File: src/rtl/rvc_asap_vga_mem_arb.sv
// Arbiter/sequencer for the single-port VGA memory: display has priority, core
// has a bounded wait. Decodes core byte addresses and routes 1-cycle read data.
module rvc_asap_vga_mem_arb #(
  parameter logic [31:0] VGA_BASE  = 32'h8000,
  parameter int          MEM_WORDS = 9600,
  parameter int          ADDR_W    = 14,
  parameter int          MAX_WAIT  = 4
) (
  input  logic              Clock,
  input  logic              Rst,
  input  logic              CoreReq,
  input  logic              CoreWrEn,
  input  logic [31:0]       CoreAddr,
  input  logic [3:0]        CoreByteEn,
  input  logic [31:0]       CoreWrData,
  output logic              CoreGnt,
  output logic              CoreRdValid,
  output logic [31:0]       CoreRdData,
  output logic              CoreErr,
  input  logic              DispReq,
  input  logic [ADDR_W-1:0] DispAddr,
  output logic              DispGnt,
  output logic              DispRdValid,
  output logic [31:0]       DispRdData,
  output logic              MemEn,
  output logic              MemWrEn,
  output logic [ADDR_W-1:0] MemAddr,
  output logic [3:0]        MemByteEn,
  output logic [31:0]       MemWrData,
  input  logic [31:0]       MemRdData
);

  typedef enum logic [1:0] {
    TAG_NONE = 2'd0,
    TAG_CORE = 2'd1,
    TAG_DISP = 2'd2
  } ret_tag_e;

  logic [31:0] core_offset;
  logic [31:0] core_index;
  logic        core_illegal;
  logic        core_win;
  logic        core_gnt;
  logic        disp_gnt;
  logic [3:0]  wait_cnt;
  logic [3:0]  wait_cnt_next;
  ret_tag_e    tag;
  ret_tag_e    tag_next;
  logic        zero_q;
  logic        zero_next;

  assign core_offset  = CoreAddr - VGA_BASE;
  assign core_index   = core_offset >> 2;
  assign core_illegal = (CoreAddr < VGA_BASE) ||
                        (core_index >= 32'(MEM_WORDS)) ||
                        (CoreAddr[1:0] != 2'b00);

  // Core wins when the display is idle or the core has waited long enough.
  assign core_win = ~DispReq || (wait_cnt >= 4'(MAX_WAIT));
  assign core_gnt = ~Rst & CoreReq & core_win;
  assign disp_gnt = ~Rst & DispReq & ~(CoreReq & core_win);

  assign CoreGnt = core_gnt;
  assign DispGnt = disp_gnt;
  assign CoreErr = core_gnt & core_illegal;

  always_comb begin
    wait_cnt_next = wait_cnt;
    if (!CoreReq || core_gnt) begin
      wait_cnt_next = 4'd0;
    end else if (disp_gnt) begin
      wait_cnt_next = wait_cnt + 4'd1;
    end
  end

  always_comb begin
    MemEn     = 1'b0;
    MemWrEn   = 1'b0;
    MemAddr   = '0;
    MemByteEn = 4'h0;
    MemWrData = 32'h0;
    if (disp_gnt) begin
      MemEn     = 1'b1;
      MemAddr   = DispAddr;
      MemByteEn = 4'hF;
    end else if (core_gnt && !core_illegal) begin
      MemEn     = 1'b1;
      MemWrEn   = CoreWrEn;
      MemAddr   = core_index[ADDR_W-1:0];
      MemByteEn = CoreWrEn ? CoreByteEn : 4'hF;
      MemWrData = CoreWrData;
    end
  end

  // Illegal loads still return, but with the data forced to zero.
  always_comb begin
    tag_next  = TAG_NONE;
    zero_next = 1'b0;
    if (disp_gnt) begin
      tag_next = TAG_DISP;
    end else if (core_gnt && !CoreWrEn) begin
      tag_next  = TAG_CORE;
      zero_next = core_illegal;
    end
  end

  always_ff @(posedge Clock) begin
    if (Rst) begin
      wait_cnt <= 4'd0;
      tag      <= TAG_NONE;
      zero_q   <= 1'b0;
    end else begin
      wait_cnt <= wait_cnt_next;
      tag      <= tag_next;
      zero_q   <= zero_next;
    end
  end

  assign CoreRdValid = ~Rst & (tag == TAG_CORE);
  assign DispRdValid = ~Rst & (tag == TAG_DISP);
  assign CoreRdData  = (CoreRdValid && !zero_q) ? MemRdData : 32'h0;
  assign DispRdData  = DispRdValid ? MemRdData : 32'h0;

endmodule
File: config.mk
export PLATFORM = asap7
export DESIGN_NAME = rvc_asap_vga_mem_arb
export DESIGN_NICKNAME = d
export VERILOG_FILES = /design/src/rtl/rvc_asap_vga_mem_arb.sv
export SDC_FILE = /design/constraint.sdc
export NUM_CORES = 1
export LEC_CHECK = 0
export ABC_CLOCK_PERIOD_IN_PS = 650
export BUFFER_PORTS_ARGS = -buffer_cell BUFx2_ASAP7_75t_R
export CAP_MARGIN = 20
export CORE_MARGIN = 1.5
export CORE_UTILIZATION = 35
export CORNER = TC
export CTS_BUF_LIST = BUFx4_ASAP7_75t_R BUFx8_ASAP7_75t_R
export DETAILED_ROUTE_END_ITERATION = 10
export PLACE_DENSITY = 0.95
export SLEW_MARGIN = 20
export SYNTH_ARGS = -nofsm -noshare
export SYNTH_HDL_FRONTEND = slang
export SYNTH_SLANG_ARGS = --single-unit
File: constraint.sdc
# times in ps, capacitances in fF
create_clock -name Clock -period 650 [get_ports Clock]
set_input_delay 130 -clock Clock [delete_from_list [all_inputs] [get_ports Clock]]
set_output_delay 130 -clock Clock [all_outputs]
set_load 5 [all_outputs]
==> out/metrics.cfg <==
[worst_setup_path]
rr_worst_depth = 4
critPathCaptureType = primary output
crit_chain = BUFx2 -> OR4x1 -> OR5x1 -> NOR3x2 -> AND3x2 -> BUFx2
required_ps = 520
critical_path.max_stage_delay_ps = 72
crit_top_cell = BUFx2
rrSetupSlack_ps = 452
r2r_end = tag[0]$_SDFF_PP0_
cp.arrival_ps = 403
worstReg2RegStart = wait_cnt[2]$_SDFFE_PP0P_
critPathKind = input pin to primary output
crit_fanout = 48
cp_slowest_cell = NOR3x2
startpoint_type = input pin

[floorplan]
dieArea_um2 = 114
die_h_um = 10.7
core-area_um2 = 55.5
core.rowCount = 27
initial_core_util = 0.370
ioPinCount = 240
die_x_um = 10.7

[routing]
ant_nets = 0
routed_wl_mm = 1.07
dr.pass1.iters = 4
wl_per_cell_um = 2.25
num_vias = 3080
drt_iter0_markers = 154
drc = 0
via_per_inst = 6.47

[layout]
multi_input_area_um2 = 15.7
final_util = 0.679
fillers = 297
seq_area_um2 = 2.04
nets = 542
final_cell_count_no_fill = 476
diodes = 0
layout-drive-gt1-share = 0.725
area_delta_synth_final_pct = 83.8

[yosys]
synth-async-reset-ratio = 0
yosys-top-cells-area = AND3x1 (21%), AND2x2 (14%), DFFHQNx1 (10%)
synthTopCellsByCount = AND3x1 (50), AND2x2 (33), AND3x2 (20), BUFx2 (16), AO32x1 (14)
yosys.area.top_type = AND3x1
synth_top_area_frac = 0.213
ys_ff_latch = 7
syn_inst = 201
syn_avg_cell_area_um2 = 0.102
synth_most_common_cell = AND3x1
synth_cell_types = 27
yosysWarnings = 1
syn_area_um2 = 20.5
ys_seq_area_frac = 0.0995
synth_ff_type = DFFHQNx1
syn-num-nets = 320

[clock_tree]
cts.reportedPaths.clkPinSlew_ps = 12
cts.sinks = 7
cts_resized = 0
cts_setup_buffers = 0
clock_latency_ps = 46
cts_buffers = 3
cts_tree = built
root_buffer = BUFx4
ctsHtreeMaxLevel = 1
holdBufCountCts = 0
clk_path_buf_depth = 2

[global_routing]
globalRouteTotalUtil = 0.106
grt-ovfl-total = 0
grt_pass1_wl_mm = 1.52
grt_pass1_vias = 2897
grt_max_degree = 49

[place]
port_buffers = 239
dp.cells = 472
place_hpwl_um = 957
gp_congestion = 0.590

[power]
ir_worst_vdd_uv = 549
power.leakage_nw = 40.8
power_per_cell_area_nw_per_um2 = 1670
total_power_mw = 0.0631

[timing]
setup_violations = 0
skew_ps = 1.22
worst_pin_slew_ps = 218
tns_ps = 0
rsz0062_at_grt = no
period_needed_ps = 533
slew_headroom = 0.319
finalHoldViolations = 0
min_period_over_period = 0.820
fmax_ghz = 1.88
slew_violations = 0

[min_path]
min_path_type = flip-flop to flip-flop
whs_path_depth = 1
min_to = wait_cnt[2]$_SDFFE_PP0P_
hp-start = wait_cnt[2]$_SDFFE_PP0P_

[flow_run]
cap_violations = 0

[run_status]
status = finished clean

where the power goes:
group | total [mW] | internal (mW) | switching [mW]
clock | 0.0155 | 0.0109 | 0.00456
combinational | 0.0337 | 0.0166 | 0.0171
sequential | 0.0139 | 0.0132 | 0.000790
routing by layer:
metal  global-route usage  part of all wire  wire [um]
M2                  0.178              0.29        309
M3                  0.186              0.40        433
M4                 0.0961              0.19        207
M5                 0.0678              0.11        123
M6                      0                 0          0
M7                      0                 0          0
how the worst max path moves through the flow:
stage | startpoint | to | cells past startpoint
floorplan | CoreAddr[24] | MemWrData[10] | 6
global placement | CoreAddr[24] | MemWrData[4] | 6
detailed placement | CoreAddr[24] | MemWrEn | 6
CTS | CoreAddr[24] | MemWrEn | 6
global route | CoreAddr[18] | MemWrData[21] | 6
finish | CoreAddr[24] | MemWrData[3] | 6
cells in the final DEF, fill, tap and decap left out, drive strengths merged:
cell    synthesis  final
AOI221          1      1
NOR2            6      6
OA211           5      5
DFFHQN          7      7
OR4             6      6
AO32           14     14
TIELO           1      1
BUF            22    243
OR5             2      2
AND3           70     70
AO211           1      1
NOR3            3      3
AND5            1      1
AND2           33     33
OAI21           1      1
OR3             8      8
AOI21           2      2
INV            12     12
OA21            1      1
NAND2           2      2
AND4            1      1
AO21            2      2
cell families (layout without fill, tap and decap cells):
kind of cell           Yosys count  in the layout  synth area share
buffers and inverters           34            255             0.134
AOI/OAI and AO/OA               27             27             0.160
DFF                              7              7            0.0995
other                            1              1           0.00213
and+or+nand+nor                132            132             0.605
worst max-delay path, delay by kind of cell:
family	cells	cell delay, ps
buffers and inverters	2	45
and+or+nand+nor	4	212
flip-flops by register name, indices dropped and copies added (netlist names):
register	flops
tag	2
wait_cnt	4
zero_q	1
metrics by stage:
stage	hold slack [ps]	cell area, um^2	worst slack [ps]
3_3_place_gp	57.7	37.3	129
3_5_place_dp	59.0	37.3	126
6_report	58.4	37.7	117
2_1_floorplan	55.9	20.5	197
4_1_cts	59.3	37.7	125
5_1_grt	61.5	37.7	112
cell type report:
cell class              count  share of cell area
tie cells                   1             0.00116
inverters                  12              0.0139
multi-input cells         159               0.416
flip-flops and latches      7              0.0541
clock buffers               4              0.0108
well taps                  54              0.0418
repair buffers            239               0.462
Note: power is estimated with default switching activity, not from simulation.
